$ cat config.mk
export PLATFORM = ihp-sg13g2
export DESIGN_NAME = cache_port_arbiter
export DESIGN_NICKNAME = d
export VERILOG_FILES = /design/src/rtl/cache_port_arbiter.sv
export SDC_FILE = /design/constraint.sdc
export NUM_CORES = 1
export LEC_CHECK = 0
export BUFFER_PORTS_ARGS = -buffer_cell sg13g2_buf_2
export CORE_UTILIZATION = 59
export DETAILED_ROUTE_END_ITERATION = 12
export GPL_ROUTABILITY_DRIVEN = 0
export PLACE_DENSITY = 0.92
export SYNTH_ARGS = -nofsm -noshare
export SYNTH_HDL_FRONTEND = slang
export SYNTH_SLANG_ARGS = --single-unit
export TNS_END_PERCENT = 20
$ cat constraint.sdc
create_clock -name clk -period 2.6 [get_ports clk]
set_input_delay 0 -clock clk [delete_from_list [all_inputs] [get_ports clk]]
set_output_delay 0 -clock clk [all_outputs]
set_load 0.03 [all_outputs]
$ cat src/rtl/cache_port_arbiter.sv
// Cache port arbiter: per-port write FIFOs drained one entry per cycle into a
// single bank write port, plus unqueued per-port read address registration.
// Optional feature macro: CACHE_ARB_ROUND_ROBIN_EN selects round-robin write
// arbitration; without it the lowest-indexed non-empty FIFO always wins.
module cache_port_arbiter #(
    parameter int NUM_PORTS  = 4,
    parameter int ADDR_W     = 8,
    parameter int NET_W      = 4,
    parameter int DATA_W     = 32,
    parameter int FIFO_DEPTH = 4
) (
    input  logic                          clk,
    input  logic                          reset,
    input  logic [NUM_PORTS*ADDR_W-1:0]   cacheAddressIn,
    input  logic [NUM_PORTS*NET_W-1:0]    requesterAddressIn,
    input  logic [NUM_PORTS-1:0]          memReadIn,
    input  logic [NUM_PORTS-1:0]          memWriteIn,
    input  logic [NUM_PORTS*DATA_W-1:0]   dataIn,
    output logic [NUM_PORTS-1:0]          readReady,
    output logic [NUM_PORTS*NET_W-1:0]    requesterAddressOut,
    output logic [NUM_PORTS-1:0]          writeFull,
    output logic [NUM_PORTS*ADDR_W-1:0]   cacheReadAddress,
    output logic [DATA_W-1:0]             cacheDataIn,
    output logic [ADDR_W-1:0]             cacheWriteAddressIn,
    output logic                          memRead,
    output logic                          memWrite
);

    localparam int PTR_W  = (FIFO_DEPTH > 1) ? $clog2(FIFO_DEPTH) : 1;
    localparam int CNT_W  = $clog2(FIFO_DEPTH) + 1;
    localparam int PORT_W = (NUM_PORTS > 1) ? $clog2(NUM_PORTS) : 1;

    // FIFO storage carries no reset: occupancy is governed by the counters.
    logic [ADDR_W-1:0] fifo_addr_q [NUM_PORTS][FIFO_DEPTH];
    logic [DATA_W-1:0] fifo_data_q [NUM_PORTS][FIFO_DEPTH];

    logic [PTR_W-1:0]  wr_ptr_q  [NUM_PORTS];
    logic [PTR_W-1:0]  wr_ptr_d  [NUM_PORTS];
    logic [PTR_W-1:0]  rd_ptr_q  [NUM_PORTS];
    logic [PTR_W-1:0]  rd_ptr_d  [NUM_PORTS];
    logic [CNT_W-1:0]  count_q   [NUM_PORTS];
    logic [CNT_W-1:0]  count_d   [NUM_PORTS];

    logic [NUM_PORTS-1:0] push;
    logic [NUM_PORTS-1:0] pop;
    logic                 grant_vld;
    logic [PORT_W-1:0]    grant_idx;
    logic [PORT_W-1:0]    search_idx;

    logic [NUM_PORTS-1:0]        read_ready_q;
    logic [NUM_PORTS*NET_W-1:0]  req_addr_q;
    logic [NUM_PORTS*ADDR_W-1:0] rd_addr_q;
    logic [DATA_W-1:0]           wr_data_q;
    logic [ADDR_W-1:0]           wr_addr_q;
    logic                        mem_read_q;
    logic                        mem_write_q;

`ifdef CACHE_ARB_ROUND_ROBIN_EN
    logic [PORT_W-1:0] rr_ptr_q;
    logic [PORT_W-1:0] rr_ptr_d;
`endif

    assign readReady           = read_ready_q;
    assign requesterAddressOut = req_addr_q;
    assign cacheReadAddress    = rd_addr_q;
    assign cacheDataIn         = wr_data_q;
    assign cacheWriteAddressIn = wr_addr_q;
    assign memRead             = mem_read_q;
    assign memWrite            = mem_write_q;

    // Backpressure straight from the registered occupancy count.
    always_comb begin
        for (int i = 0; i < NUM_PORTS; i++) begin
            writeFull[i] = (count_q[i] == CNT_W'(FIFO_DEPTH));
        end
    end

    // Pick at most one non-empty FIFO to pop this cycle.
    always_comb begin
        grant_vld  = 1'b0;
        grant_idx  = '0;
        search_idx = '0;
        pop        = '0;
        for (int k = 0; k < NUM_PORTS; k++) begin
`ifdef CACHE_ARB_ROUND_ROBIN_EN
            search_idx = PORT_W'((int'(rr_ptr_q) + k) % NUM_PORTS);
`else
            search_idx = PORT_W'(k);
`endif
            if (!grant_vld && (count_q[search_idx] != '0)) begin
                grant_vld       = 1'b1;
                grant_idx       = search_idx;
                pop[search_idx] = 1'b1;
            end
        end
    end

`ifdef CACHE_ARB_ROUND_ROBIN_EN
    // Search restarts just past the most recently granted port.
    always_comb begin
        rr_ptr_d = rr_ptr_q;
        if (grant_vld) begin
            rr_ptr_d = PORT_W'((int'(grant_idx) + 1) % NUM_PORTS);
        end
    end
`endif

    // Next-state pointers and counts; push and pop may coincide.
    always_comb begin
        for (int i = 0; i < NUM_PORTS; i++) begin
            push[i]     = memWriteIn[i] && !writeFull[i];
            wr_ptr_d[i] = wr_ptr_q[i] + PTR_W'(push[i]);
            rd_ptr_d[i] = rd_ptr_q[i] + PTR_W'(pop[i]);
            count_d[i]  = count_q[i] + CNT_W'(push[i]) - CNT_W'(pop[i]);
        end
    end

    // Capture accepted writes into each port's FIFO storage.
    always_ff @(posedge clk) begin
        for (int i = 0; i < NUM_PORTS; i++) begin
            if (push[i]) begin
                fifo_addr_q[i][wr_ptr_q[i]] <= cacheAddressIn[i*ADDR_W +: ADDR_W];
                fifo_data_q[i][wr_ptr_q[i]] <= dataIn[i*DATA_W +: DATA_W];
            end
        end
    end

    // FIFO control, arbitration state and registered bank outputs.
    always_ff @(posedge clk or posedge reset) begin
        if (reset) begin
            for (int i = 0; i < NUM_PORTS; i++) begin
                wr_ptr_q[i] <= '0;
                rd_ptr_q[i] <= '0;
                count_q[i]  <= '0;
            end
`ifdef CACHE_ARB_ROUND_ROBIN_EN
            rr_ptr_q <= '0;
`endif
            read_ready_q <= '0;
            req_addr_q   <= '0;
            rd_addr_q    <= '0;
            wr_data_q    <= '0;
            wr_addr_q    <= '0;
            mem_read_q   <= 1'b0;
            mem_write_q  <= 1'b0;
        end else begin
            for (int i = 0; i < NUM_PORTS; i++) begin
                wr_ptr_q[i] <= wr_ptr_d[i];
                rd_ptr_q[i] <= rd_ptr_d[i];
                count_q[i]  <= count_d[i];
                read_ready_q[i] <= memReadIn[i];
                if (memReadIn[i]) begin
                    rd_addr_q[i*ADDR_W +: ADDR_W] <= cacheAddressIn[i*ADDR_W +: ADDR_W];
                    req_addr_q[i*NET_W +: NET_W]  <= requesterAddressIn[i*NET_W +: NET_W];
                end
            end
`ifdef CACHE_ARB_ROUND_ROBIN_EN
            rr_ptr_q <= rr_ptr_d;
`endif
            mem_read_q  <= |memReadIn;
            mem_write_q <= grant_vld;
            if (grant_vld) begin
                wr_addr_q <= fifo_addr_q[grant_idx][rd_ptr_q[grant_idx]];
                wr_data_q <= fifo_data_q[grant_idx][rd_ptr_q[grant_idx]];
            end
        end
    end

endmodule

Word-level counts from Yosys, hierarchy flattened
Memory sizes are Yosys's and may differ from the RTL's.
Index checks and enable logic that the tools add are counted.
{"block": "op_classes", "n_eq_ne": 4, "n_bitwise": 6, "n_lt_le_gt_ge": 10, "n_addsub": 16, "mux": 47, "n_reduce_logical": 23}
{"op": "$mux W128", "count": 4}
{"op": "$mux W32", "count": 10}
{"op": "$demux W32 S2", "count": 4}
{"op": "$bmux W32 S2", "count": 1}
{"op": "$demux W8 S2", "count": 4}
{"op": "$mux W8", "count": 6}
{"op": "$ge A3 B3 Y1 const B", "count": 6}
{"op": "$not A2 Y3", "count": 6}
{"op": "$add A2 B1 Y2", "count": 8}
{"op": "$bmux W8 S2", "count": 1}
{"op": "$add A3 B1 Y3", "count": 4}
{"op": "$eq A3 B3 Y1 const B", "count": 4}
{"op": "$lt A3 B1 Y1 const B", "count": 4}
{"op": "$mux W1", "count": 12}
{"op": "$reduce_bool A3 Y1", "count": 4}
{"op": "$sub A3 B1 Y3", "count": 4}
{"op": "$logic_and A1 B1 Y1", "count": 11}
{"op": "$mux W2", "count": 4}
{"op": "$logic_not A1 Y1", "count": 7}
{"op": "$bmux W2 S2", "count": 1}
{"op": "$reduce_or A4 Y1", "count": 1}
{"block": "totals", "in_bits": 186, "elab_cells": 133, "reg_bits": 122, "mem_bits_rw": 640, "output_inout_bits": 98, "mem_count": 2}
{"name": "fifo_data_q", "words": 4, "word_bits": 128, "rd": 1, "rd_clocked_by_memory_dff": 0, "wr": 4, "line_no": "35", "rtl": "logic [DATA_W-1:0] fifo_data_q [NUM_PORTS][FIFO_DEPTH];"}
{"name": "fifo_addr_q", "words": 4, "word_bits": 32, "rd": 1, "rd_clocked_by_memory_dff": 0, "wr": 4, "line_no": "34", "rtl": "logic [ADDR_W-1:0] fifo_addr_q [NUM_PORTS][FIFO_DEPTH];"}

Depth between registers and ports, before layout
Gate-level depths: netlist (run 1).
{"block": "logic_depth", "ltp_word": 19, "mapped_depth": 15, "ltp_nobuf": 8}

Worst setup path before layout (run 1)
Ideal clock, no wire load.
{"block": "synth_timing", "path_kind": "reg2reg", "from": "register count_q[9] (netlist name)", "to": "register wr_data_q[14], in the netlist cacheDataIn[14]", "setup_time_ps": 132, "n_path_buf": 6, "setup_slack_ps": 898, "path_stages_with_launch": 15, "arrival_ps": 1569, "period_less_slack_ps": 1702, "required_time_ps": 2468, "cell_sequence": "dfrbpq_1 > buf_8 > or3_1 > buf_8 > nor2_2 > buf_4 > a221oi_1 > buf_8 > nor2_2 > buf_16 > buf_16 > mux2_1 > a221oi_1 > and2_1 > a221oi_1"}
{"block": "synth_via", "elab_chain_len": 19, "elab_cells_between_ends": 23, "classes_between": "mux: 13; bitwise: 2; reduce/logical: 7; memory: 1"}
{"element": "from (decl)", "line_no": "41", "rtl": "logic [CNT_W-1:0] count_q [NUM_PORTS];"}
{"element": "from (signal, indexed assignment)", "line_no": "150", "rtl": "count_q[i] <= count_d[i];"}
{"element": "$reduce_bool A3 Y1 (*)", "line_no": "90", "rtl": "if (!grant_vld && (count_q[search_idx] != '0)) begin"}
{"element": "$mux W1 (*)", "line_no": "90"}
{"element": "$logic_not A1 Y1", "line_no": "90"}
{"element": "$logic_and A1 B1 Y1", "line_no": "90"}
{"element": "$mux W1", "line_no": "90"}
{"element": "$logic_not A1 Y1", "line_no": "90"}
{"element": "$logic_and A1 B1 Y1", "line_no": "90"}
{"element": "$mux W1", "line_no": "90"}
{"element": "$logic_not A1 Y1", "line_no": "90"}
{"element": "$logic_and A1 B1 Y1", "line_no": "90"}
{"element": "$mux W2", "line_no": "90"}
{"element": "$not A2 Y3 (implied by the code)", "line_no": "164", "rtl": "wr_data_q <= fifo_data_q[grant_idx][rd_ptr_q[grant_idx]];"}
{"element": "$bmux W2 S2", "line_no": "164"}
{"element": "$mux W2 (implied by the code) (2 in series)", "line_no": "164"}
{"element": "$not A2 Y3 (implied by the code)", "line_no": "164"}
{"element": "$bmux W32 S2", "line_no": "164"}
{"element": "$mux W32 (implied by the code) (2 in series)", "line_no": "164"}
{"element": "to (signal assigned)", "line_no": "164"}
{"element": "to (decl)", "line_no": "53", "rtl": "logic [DATA_W-1:0] wr_data_q;"}
Mark *: on every way between the ends. The rest lies on a longest branch, timed or not. The select of a mux whose other input is x is not followed.
A chain may end at the register's enable or synchronous reset.

Worst setup path in the final report (run 1)
{"block": "layout_timing", "from": "register count_q[9] (netlist name)", "to": "register wr_data_q[15], in the netlist cacheDataIn[15]"}
Same word-level chain as after synthesis.

==> run metrics, run 1 <==
violations in the final reports=max-fanout violations; final-report max-slew violation count=0; most frequent standard cell in the layout excluding fill and tap cells=sg13g2_mux2_1; global route total overflow=0; synth warn=1; delay of the slowest cell on the worst path=between 0.2 and 0.3 ns; Avg Inst Size Synth=between 20 and 30 um^2; synthesized instance count=between 2,000 and 3,000; number of DRC markers after the initial detailed-route iteration=roughly 1,400; I/O pin count=roughly 280; pin count of the biggest net entering global routing=17; Critical Path AT=between 2 and 3 ns; share of the synthesized area in compound gates (AO/OA/AOI/OAI)=under 10%; VDD IR-drop max=11,450 uV; clock skew after layout=0.01123 ns; Detailed Routing Iterations Pass 1=4; vias in the first global route=between 20,000 and 30,000; min cycle time layout=about 2.4 ns; switching power share of the total=about a quarter; commonest cells after routing, fill and taps aside=966 x sg13g2_mux2_1, 762 x sg13g2_dfrbpq_1, 640 x sg13g2_tiehi; clock root buffer master=sg13g2_buf_16; Well-Tap Cells=0; largest family of logic cells by synthesized area=multiplexers; number of storage elements in the synthesis netlist=around 760; placeable core region=~0.11 mm^2; number of buffers on the longest clock path=3; average via count per standard cell=between 6 and 7; simple-gate portion of the synthesized area=about 3.2%; net count reported at finish=a little under 4,000; number of placement rows=86; CP Buf/Inv Count=3; Filler Cell Count=~3,900; Final Instance Count excl. Fillers=~3,800; drt drc=0; CTS clk-pin slew, worst paths=about 0.020 ns; IO buf count=approximately 280; achievable clock frequency=approximately 420 MHz; number of nets with antenna violations after detailed routing=0; TritonCTS buffer count=between 100 and 150; Crit Path Max Fanout=8; final HPWL from detailed placement=97,560 um; clock latency of the later-clocked register in the worst-skew pair=between 0.3 and 0.4 ns; fraction of layout cells with a size suffix above 1=about an eighth; portion of netlist area occupied by mux cells=between 20% and 30%; Routed WL=140,600 um; register share of total power=approximately half; Metal2 Routed Length=slightly above 70,000 um; result of the run=complete, but fails checks; Post-CTS Setup Inserts=0; xor/xnor cell area share of the yosys netlist=less than 1%; kind of launch point of the worst setup path=register; area of the die=0.1309 mm^2; H-Tree Level Count=4; Period Utilization, post-route=approximately nine tenths; antenna violations before repair=0; Metal3 wirelength from detailed routing=63,430 um; relative contribution of combinational cells to total power=32.2%; path type of the worst min-delay path=input port to async pin; Die Height=about 360 um; total vias in the final route=approximately 24,000; hold violation count in the final report=0; Diodes inserted=0; Seq/Total Area, Yosys=about three fifths; Starting Density=59.38%; total setup violations reported at the end of the flow=0; kind of end point of the critical path=register; unrepaired setup endpoints after global routing=false; Net Sw Power=about 0.014 W; CP top delay family=simple AND/OR/NAND/NOR gates; number of max-fanout violations in the final report=1; worst setup slack for register-to-register paths=between 0.2 and 0.25 ns; clock network power share=a little under a fifth; static leakage power=roughly 2500 nW; actual transition at the worst max-transition pin=approximately 0.98 ns; Crit-path slowest cell=sg13g2_or2_1; Internal Dissipation=between 0.03 and 0.04 W; netlist area before placement=about 0.063 mm^2; Top FF cell, synth=sg13g2_dfrbpq_1; Setup Crit Path Kind=register to register; Distinct cells, synth=37; data required time of the worst path=about 2.8 ns; ordered cell list for the critical path=or3_1 -> buf_1 -> nor2_2 -> a221oi_1 -> buf_1 -> or2_1 -> buf_1 -> nand2_1 -> a21oi_1 -> a221oi_1 -> a221oi_1; Syn-to-layout area delta=23.85%; global-route wire length before repair=about 200,000 um; TritonCTS clock tree=built; total Metal4 wirelength after detailed routing=a little over 6000 um; Max transition margin=between 60% and 70%; Power Dens Cells=677.3 mW/mm^2; smallest hold slack=between 0.06 and 0.07 ns; number of max-capacitance violations reported=0; overall global routing resource usage=between 10% and 20%; Die Span X=between 300 and 400 um; detailed-route wire length per cell=around 37 um; number of cells after detailed placement=3,460; aggregate negative setup slack=0 ns; clock sink count=~760
==> final cells by class <==
class	count	area [um^2]	area share, %
sequential	762	37330	47.84
multi-input combinational	1488	23000	29.47
timing repair buffer	744	7824	10.03
clock buffer	114	5171	6.627
tie	640	4645	5.953
inverter	12	65.32	0.08371
==> cells in the mapped netlist (all sizes together) (5+ instances only) <==
master | count | share of area, %
o21ai | 17 | 0.24
xnor2 | 19 | 0.44
buf | 245 | 4.1
inv | 12 | 0.10
a221oi | 118 | 2.7
xor2 | 7 | 0.16
mux2 | 966 | 28
a21oi | 81 | 1.2
dfrbpq | 762 | 59
nand2 | 105 | 1.2
nor3 | 13 | 0.24
nor2b | 7 | 0.10
nor2 | 57 | 0.68
a22oi | 41 | 0.71
or3 | 6 | 0.12
or2 | 5 | 0.072
and2 | 10 | 0.14
nand3 | 17 | 0.24
==> stage by stage <==
stage	power (W)	util [%]	worst slack, ns	cell area [um^2]
2_1_floorplan	0.03857	-	0.3033	67640
3_3_place_gp	0.04174	65.81	0.3730	69820
3_5_place_dp	0.04224	65.81	0.3511	69820
4_1_cts	0.05238	73.54	0.3177	78030
5_1_grt	0.05467	73.54	0.1203	78030
6_report	0.05285	73.54	0.2466	78030
==> power groups by stage <==
stage,logic [W],registers [W],clock network [W]
final,0.0170,0.0260,0.00980
after floorplan,0.0132,0.0253,0
after global routing,0.0181,0.0264,0.0102
after global placement,0.0159,0.0258,0
after detailed placement,0.0163,0.0260,0
after CTS,0.0167,0.0259,0.00976
==> layer usage <==
| layer | vias to the layer above | share of wire [%] | global-route usage, % |
|---|---|---|---|
| Metal5 | - | 0.068 | 0 |
| Metal4 | 11 | 4.3 | 0.6473 |
| Metal3 | 848 | 45 | 22.19 |
| Metal2 | 11320 | 50 | 33.10 |
| Metal1 | 11570 | - | - |
==> worst paths after layout <==
check,start,endpoint,cells past startpoint
min in group clk,requesterAddressIn[0],requesterAddressOut[0],3
worst max-delay path,count_q[9],cacheDataIn[15],11
worst min-delay path,reset,cacheReadAddress[26],2
worst min register to register,rd_ptr_q[7],rd_ptr_q[7],1
max in group asynchronous,reset,cacheDataIn[11],5
worst max register to register,count_q[9],cacheDataIn[15],11
==> sequential cells by signal (all words and copies together) (netlist names), 4 cells and up <==
name	count
fifo_data_q	512
fifo_addr_q	128
cacheDataIn	32
cacheReadAddress	32
requesterAddressOut	16
count_q	12
cacheWriteAddressIn	8
rd_ptr_q	8
wr_ptr_q	8
readReady	4
==> cell families after synthesis <==
family                 Yosys count
AO/OA/AOI/OAI                  258
multiplexers                   967
buffers and inverters          257
other                            1
AND/OR/NAND/NOR                237
flip-flops                     762
XOR/XNOR                        26
==> what timing repair did <==
| item | in CTS | in global routing |
|---|---|---|
| hold buffers | 186 | 0 |
| gates resized for setup | 0 | 0 |
| endpoints found under the setup margin | 0 | 0 |
| hold endpoints to repair | 709 | 0 |
Note: power is estimated with default switching activity, not from simulation.
==> run 2, diff against run 1 <==
- GPL_TIMING_DRIVEN: default -> 0
==> run 2 against run 1 <==
The flow still finishes with violations (max-fanout violations). Global-route usage up 2.3 points. Combinational power up 22%. Setup slack worse by 0.20 ns. Critical path depth up 1. Power up 7.0%. Critical endpoint is now cacheDataIn[26]. Largest cell class unchanged. Largest power group unchanged.
==> run metrics, run 2 (same netlist as run 1, synthesis figures left out) <==
result of the run=complete, but fails checks; violations in the final reports=max-fanout violations; average via count per standard cell=6.611 (+4.7%); number of placement rows=86 (unchanged); Setup Crit Path Kind=register to register; placeable core region=0.1061 mm^2 (unchanged); global-route wire length before repair=231,900 um (+13%); Crit Path Max Fanout=8 (unchanged); net count reported at finish=4,058 (+2.8%); unrepaired setup endpoints after global routing=false; overall global routing resource usage=16.05% (+2.3 points); total non-filler cell area in the finished layout=0.07963 mm^2 (+2.1%); number of max-fanout violations in the final report=1 (unchanged); number of nets with antenna violations after detailed routing=0 (unchanged); actual transition at the worst max-transition pin=0.5093 ns (-0.4669 ns); antenna violations before repair=0 (unchanged); total vias in the final route=25,590 (+7.8%); VDD IR-drop max=9151 uV (-20%); Syn-to-layout area delta=26.39%; total Metal4 wirelength after detailed routing=13,700 um (+120%); clock sink count=762 (unchanged); CTS clk-pin slew, worst paths=0.03 ns (about the same); detailed-route wire length per cell=42.73 um (+14%); drt drc=0 (unchanged); number of DRC markers after the initial detailed-route iteration=2,243 (+62%); most frequent standard cell in the layout excluding fill and tap cells=sg13g2_mux2_1; clock root buffer master=sg13g2_buf_16; global route total overflow=0 (unchanged); IO buf count=250 (-12%); static leakage power=2414 nW (-2.1%); Filler Cell Count=3,704 (-4.3%); total setup violations reported at the end of the flow=0 (unchanged); Critical Path AT=2.74 ns (+0.19 ns); instance area after placement=0.07118 mm^2 (+1.9%); Crit-path slowest cell=sg13g2_buf_1; smallest hold slack=0.1403 ns (+0.07976 ns); Diodes inserted=0 (unchanged); achievable clock frequency=391.4 MHz (-7.9%); TritonCTS buffer count=113 (unchanged); Metal3 wirelength from detailed routing=74,490 um (+17%); Max transition margin=79.69% (+19 points); kind of end point of the critical path=register; Die Height=361.8 um (unchanged); vias in the first global route=25,990 (+3.2%); commonest cells after routing, fill and taps aside=966 x sg13g2_mux2_1, 762 x sg13g2_dfrbpq_1, 640 x sg13g2_tiehi; H-Tree Level Count=4 (unchanged); pin count of the biggest net entering global routing=17 (unchanged); path type of the worst min-delay path=input port to register; Period Utilization, post-route=98.27% (+7.8 points); final HPWL from detailed placement=118,500 um (+22%); hold violation count in the final report=0 (unchanged); Die Span X=361.8 um (unchanged); Starting Density=59.38% (unchanged); Well-Tap Cells=0 (unchanged); final-report max-slew violation count=0 (unchanged); cell mode on critical path=sg13g2_buf_1; number of max-capacitance violations reported=0 (unchanged); clock latency of the later-clocked register in the worst-skew pair=0.36 ns (about the same); I/O pin count=284 (unchanged); delay of the slowest cell on the worst path=0.39 ns (+0.13 ns); clock skew after layout=0.01762 ns (+0.006385 ns); ordered cell list for the critical path=buf_8 -> or3_1 -> buf_8 -> buf_4 -> nor3_1 -> buf_2 -> buf_1 -> buf_1 -> buf_1 -> buf_1 -> a21oi_1 -> a221oi_1; fraction of layout cells with a size suffix above 1=12.94% (+0.87 points); area of the die=0.1309 mm^2 (unchanged); number of flip-flops in the largest register=512 (unchanged); TritonCTS clock tree=built; data required time of the worst path=2.78 ns (-0.02 ns); Routed WL=165,400 um (+18%); kind of launch point of the worst setup path=register; number of buffers on the longest clock path=3 (unchanged); Detailed Routing Iterations Pass 1=5 (+1); min cycle time layout=2.555 ns (+0.2017 ns); Metal2 Routed Length=76,760 um (+8.2%); Power Dens Cells=710.3 mW/mm^2 (+4.9%)
-- run 2: changes by cell type in the layout (fill, tap and decap cells not counted) --
cell                  before  now
sg13g2_a21oi_1            80   79
sg13g2_a21oi_2             1    2
sg13g2_buf_1             232  299
sg13g2_buf_16            114  116
sg13g2_buf_2             311  297
sg13g2_buf_4               8   29
sg13g2_buf_8               7   44
sg13g2_dlygate4sd3_1     186  184
-- run 2: layout make-up --
cell class                 count  area [um^2]  area share [%]
timing repair buffer         610         6815           8.558
sequential                   762        37330           46.88
inverter                      12        65.32         0.08203
tie                          640         4645           5.833
buffer                       245         2604           3.270
clock buffer                 114         5171           6.494
multi-input combinational   1488        23000           28.89
-- run 2: timing repair --
action,4_1_cts,5_1_grt
endpoints found under the setup margin,40,38
pin swaps,2,9
resized for setup,52,19
hold endpoints to repair,704,0
setup buffers,0,1
hold buffers,184,0
-- run 2: power by group --
group	internal, W	switching [W]	total, W
logic	0.0106	0.0102	0.0208
clock network	0.00637	0.00349	0.00985
registers	0.0237	0.00218	0.0259
total	0.0407	0.0159	0.0566
-- run 2: worst paths after layout --
check                        startpoint                   end  slack [ns]  cells after the start
setup / recovery             count_q[9]       cacheDataIn[26]        0.04                     12
hold / removal             memReadIn[2]          readReady[2]        0.14                      2
setup reg to reg             count_q[9]       cacheDataIn[26]        0.04                     12
hold reg to reg             rd_ptr_q[3]           rd_ptr_q[3]        0.29                      1
max in group asynchronous         reset  cacheReadAddress[18]        0.94                      8
min in group asynchronous         reset       cacheDataIn[24]        0.20                      3
-- run 2: stage by stage --
stage / utilization, % / worst slack [ns] / cells / setup TNS [ns] / power, W
floorplan: - / 0.3033 / 3147 / 0 / 0.03857
CTS: 74.96 / -0.01838 / 3870 / -0.01838 / 0.05557
finish: 75.05 / 0.04491 / 3871 / 0 / 0.05657
detailed placement: 67.08 / -0.7068 / 3572 / -24.18 / 0.04504
global placement: 65.89 / -1.033 / 3397 / -117.28 / 0.04341
global route: 75.05 / 0.01262 / 3871 / 0 / 0.05814
-- run 2: layer usage --
| metal | up-vias | track usage (%) | share of wire, % |
|---|---|---|---|
| Metal1 | 11810 | - | - |
| Metal2 | 12180 | 37.42 | 46 |
| Metal3 | 1547 | 25.72 | 45 |
| Metal4 | 57 | 2.286 | 8.3 |
| Metal5 | - | 0.05461 | 0.27 |
-- run 2: critical path: cells and delay by family (launching register included) --
kind,cells,cell delay [ns]
AND/OR/NAND/NOR,2,0.30
buffers and inverters,8,1.45
AO/OA/AOI/OAI,2,0.46
flip-flops,1,0.18
==> run 3, diff against run 2 <==
- GPL_ROUTABILITY_DRIVEN: 0 -> 1
- MAX_ROUTING_LAYER: default -> Metal4
==> run 3 against run 2 <==
The run still ends with max-fanout violations unresolved. Combinational power barely moved. First-iteration DRC count down 8.8%. Cell count did not move. Maximum frequency increased by 0.47%. Clock-buffer cell count did not move. Power about the same. Sequential cell count unchanged. Setup slack gained 0.012 ns. Clock power hardly changed. Global-route usage rose by 6.1 points. Die area did not move. Clock skew fell by 0.0049 ns. Critical endpoint is now cacheDataIn[1].
==> run metrics, run 3 (same netlist as run 1, synthesis figures left out) <==
total power after layout=0.05656 W (about the same); CP top delay family=buffers and inverters; Starting Density=59.38% (unchanged); Final Instance Count excl. Fillers=3,871 (unchanged); CTS clk-pin slew, worst paths=0.02 ns (about the same); delay of the slowest cell on the worst path=0.36 ns (-0.03 ns); Max transition margin=79.53% (-0.16 points); placeable core region=0.1061 mm^2 (unchanged); Setup Crit Path Kind=register to register; hold endpoint=readReady[2]; number of instances on the worst hold path=2 (unchanged); clock sink count=762 (unchanged); pin count of the biggest net entering global routing=17 (unchanged); Crit Path Max Fanout=8 (unchanged); actual transition at the worst max-transition pin=0.5133 ns (+0.004023 ns); min cycle time layout=2.543 ns (-0.01198 ns); total vias in the final route=25,420 (-0.65%); endpoint of the most critical register-to-register path=cacheDataIn[1]; H-Tree Level Count=4 (unchanged); most frequent standard cell in the layout excluding fill and tap cells=sg13g2_mux2_1; ordered cell list for the critical path=buf_8 -> or3_1 -> buf_8 -> buf_4 -> nor4_2 -> buf_1 -> buf_1 -> buf_1 -> buf_1 -> a22oi_1 -> a221oi_1; kind of end point of the critical path=register; worst setup slack for register-to-register paths=0.06 ns (about the same); Syn-to-layout area delta=26.39% (unchanged); Die Span X=361.8 um (unchanged); number of flip-flops in the largest register=512 (unchanged); kind of launch point of the worst setup path=register; IO buf count=250 (unchanged); drt drc=0 (unchanged); I/O pin count=284 (unchanged); violations in the final reports=max-fanout violations; number of DRC markers after the initial detailed-route iteration=2,046 (-8.8%); number of max-fanout violations in the final report=1 (unchanged); final-report max-slew violation count=0 (unchanged); global-route wire length before repair=232,500 um (+0.27%); commonest cells after routing, fill and taps aside=966 x sg13g2_mux2_1, 762 x sg13g2_dfrbpq_1, 640 x sg13g2_tiehi; number of max-capacitance violations reported=0 (unchanged); number of buffers on the longest clock path=3 (unchanged); clock skew after layout=0.01276 ns (-0.004859 ns); final HPWL from detailed placement=118,500 um (unchanged); number of placement rows=86 (unchanged); detailed-route wire length per cell=42.68 um (-0.11%); path type of the worst min-delay path=input port to register; total setup violations reported at the end of the flow=0 (unchanged); unrepaired setup endpoints after global routing=false; Period Utilization, post-route=97.81% (-0.46 points); Critical Path AT=2.72 ns (-0.02 ns); area of the die=0.1309 mm^2 (unchanged); Crit-path slowest cell=sg13g2_buf_1; result of the run=complete, but fails checks; static leakage power=2414 nW (unchanged); average via count per standard cell=6.568 (-0.65%); Well-Tap Cells=0 (unchanged); Routed WL=165,200 um (-0.11%); hold violation count in the final report=0 (unchanged); overall global routing resource usage=22.14% (+6.1 points); TritonCTS clock tree=built; antenna violations before repair=0 (unchanged); global route total overflow=0 (unchanged); aggregate negative setup slack=0 ns (unchanged); Detailed Routing Iterations Pass 1=9 (+4); VDD IR-drop max=9013 uV (-1.5%); Power Dens Cells=710.2 mW/mm^2 (about the same); fraction of layout cells with a size suffix above 1=12.94% (unchanged); data required time of the worst path=2.78 ns (about the same); TritonCTS buffer count=113 (unchanged); clock root buffer master=sg13g2_buf_16; final estimated routing congestion in global placement=0.7216; cell mode on critical path=sg13g2_buf_1; smallest hold slack=0.1412 ns (+0.0008620 ns); worst hold path startpoint=memReadIn[2]; number of cells after detailed placement=3,572 (unchanged); Critical R2R Launch=count_q[9]; CP Buf/Inv Count=7 (-1); clock latency of the later-clocked register in the worst-skew pair=0.35 ns (about the same); Die Height=361.8 um (unchanged); vias in the first global route=26,120 (+0.50%); net count reported at finish=4,058 (unchanged); number of nets with antenna violations after detailed routing=0 (unchanged); Diodes inserted=0 (unchanged); achievable clock frequency=393.2 MHz (+0.47%); Worst Reg2Reg Path Length in Cells=11 (-1)
run 3: cell counts in the layout (fill, tap and decap cells not counted):
Identical to the previous run, type by type.
run 3: how the worst max path moves through the flow:
stage          slack [ns]                endpoint        from  cells after the start
2_1_floorplan        0.30          cacheDataIn[0]       reset                      1
3_3_place_gp        -1.03  cacheWriteAddressIn[3]       reset                      2
3_5_place_dp        -0.71  cacheWriteAddressIn[4]  count_q[9]                     18
4_1_cts             -0.02          cacheDataIn[9]  count_q[9]                     17
5_1_grt              0.01         cacheDataIn[16]  count_q[0]                     17
6_report             0.06          cacheDataIn[1]  count_q[9]                     11
run 3: worst register-to-register path: cells and delay by family, from the launching register on:
family | cells | stage delay [ns]
AND/OR/NAND/NOR | 2 | 0.40
buffers and inverters | 7 | 1.33
flip-flops | 1 | 0.18
AO/OA/AOI/OAI | 2 | 0.46
run 3: cell type report:
type	instances	area (um^2)
Sequential cell	762	37330
Fill cell	3704	26470
Clock buffer	114	5171
Multi-Input combinational cell	1488	23000
Timing Repair Buffer	610	6815
Tie cell	640	4645
Inverter	12	65.32
Buffer	245	2604
run 3: routing by layer:
metal	routed length [um]	track usage, %	vias to the layer above
Metal4	14050	2.444	0
Metal1	-	-	11820
Metal3	74870	25.79	1486
Metal5	0	-	-
Metal2	76290	37.21	12120
run 3: timing repair:
| action | 4_1_cts | 5_1_grt |
|---|---|---|
| pin swaps | 2 | 9 |
| setup endpoints to repair | 40 | 38 |
| setup buffers | 0 | 1 |
| resized for setup | 52 | 19 |
| endpoints found under the hold margin | 704 | 0 |
| hold buffers | 184 | 0 |
run 3: metrics by stage:
step	util (%)	cell area (um^2)	setup WS (ns)
final	75.05	79630	0.05689
after global routing	75.05	79630	0.01165
after CTS	74.96	79540	-0.01838
after detailed placement	67.08	71180	-0.7068
after global placement	65.89	69910	-1.033
after floorplan	-	67640	0.3033
run 3: report_power, final:
group	internal (W)	switching (W)
sequential	0.0237	0.00218
combinational	0.0106	0.0102
clock	0.00637	0.00349
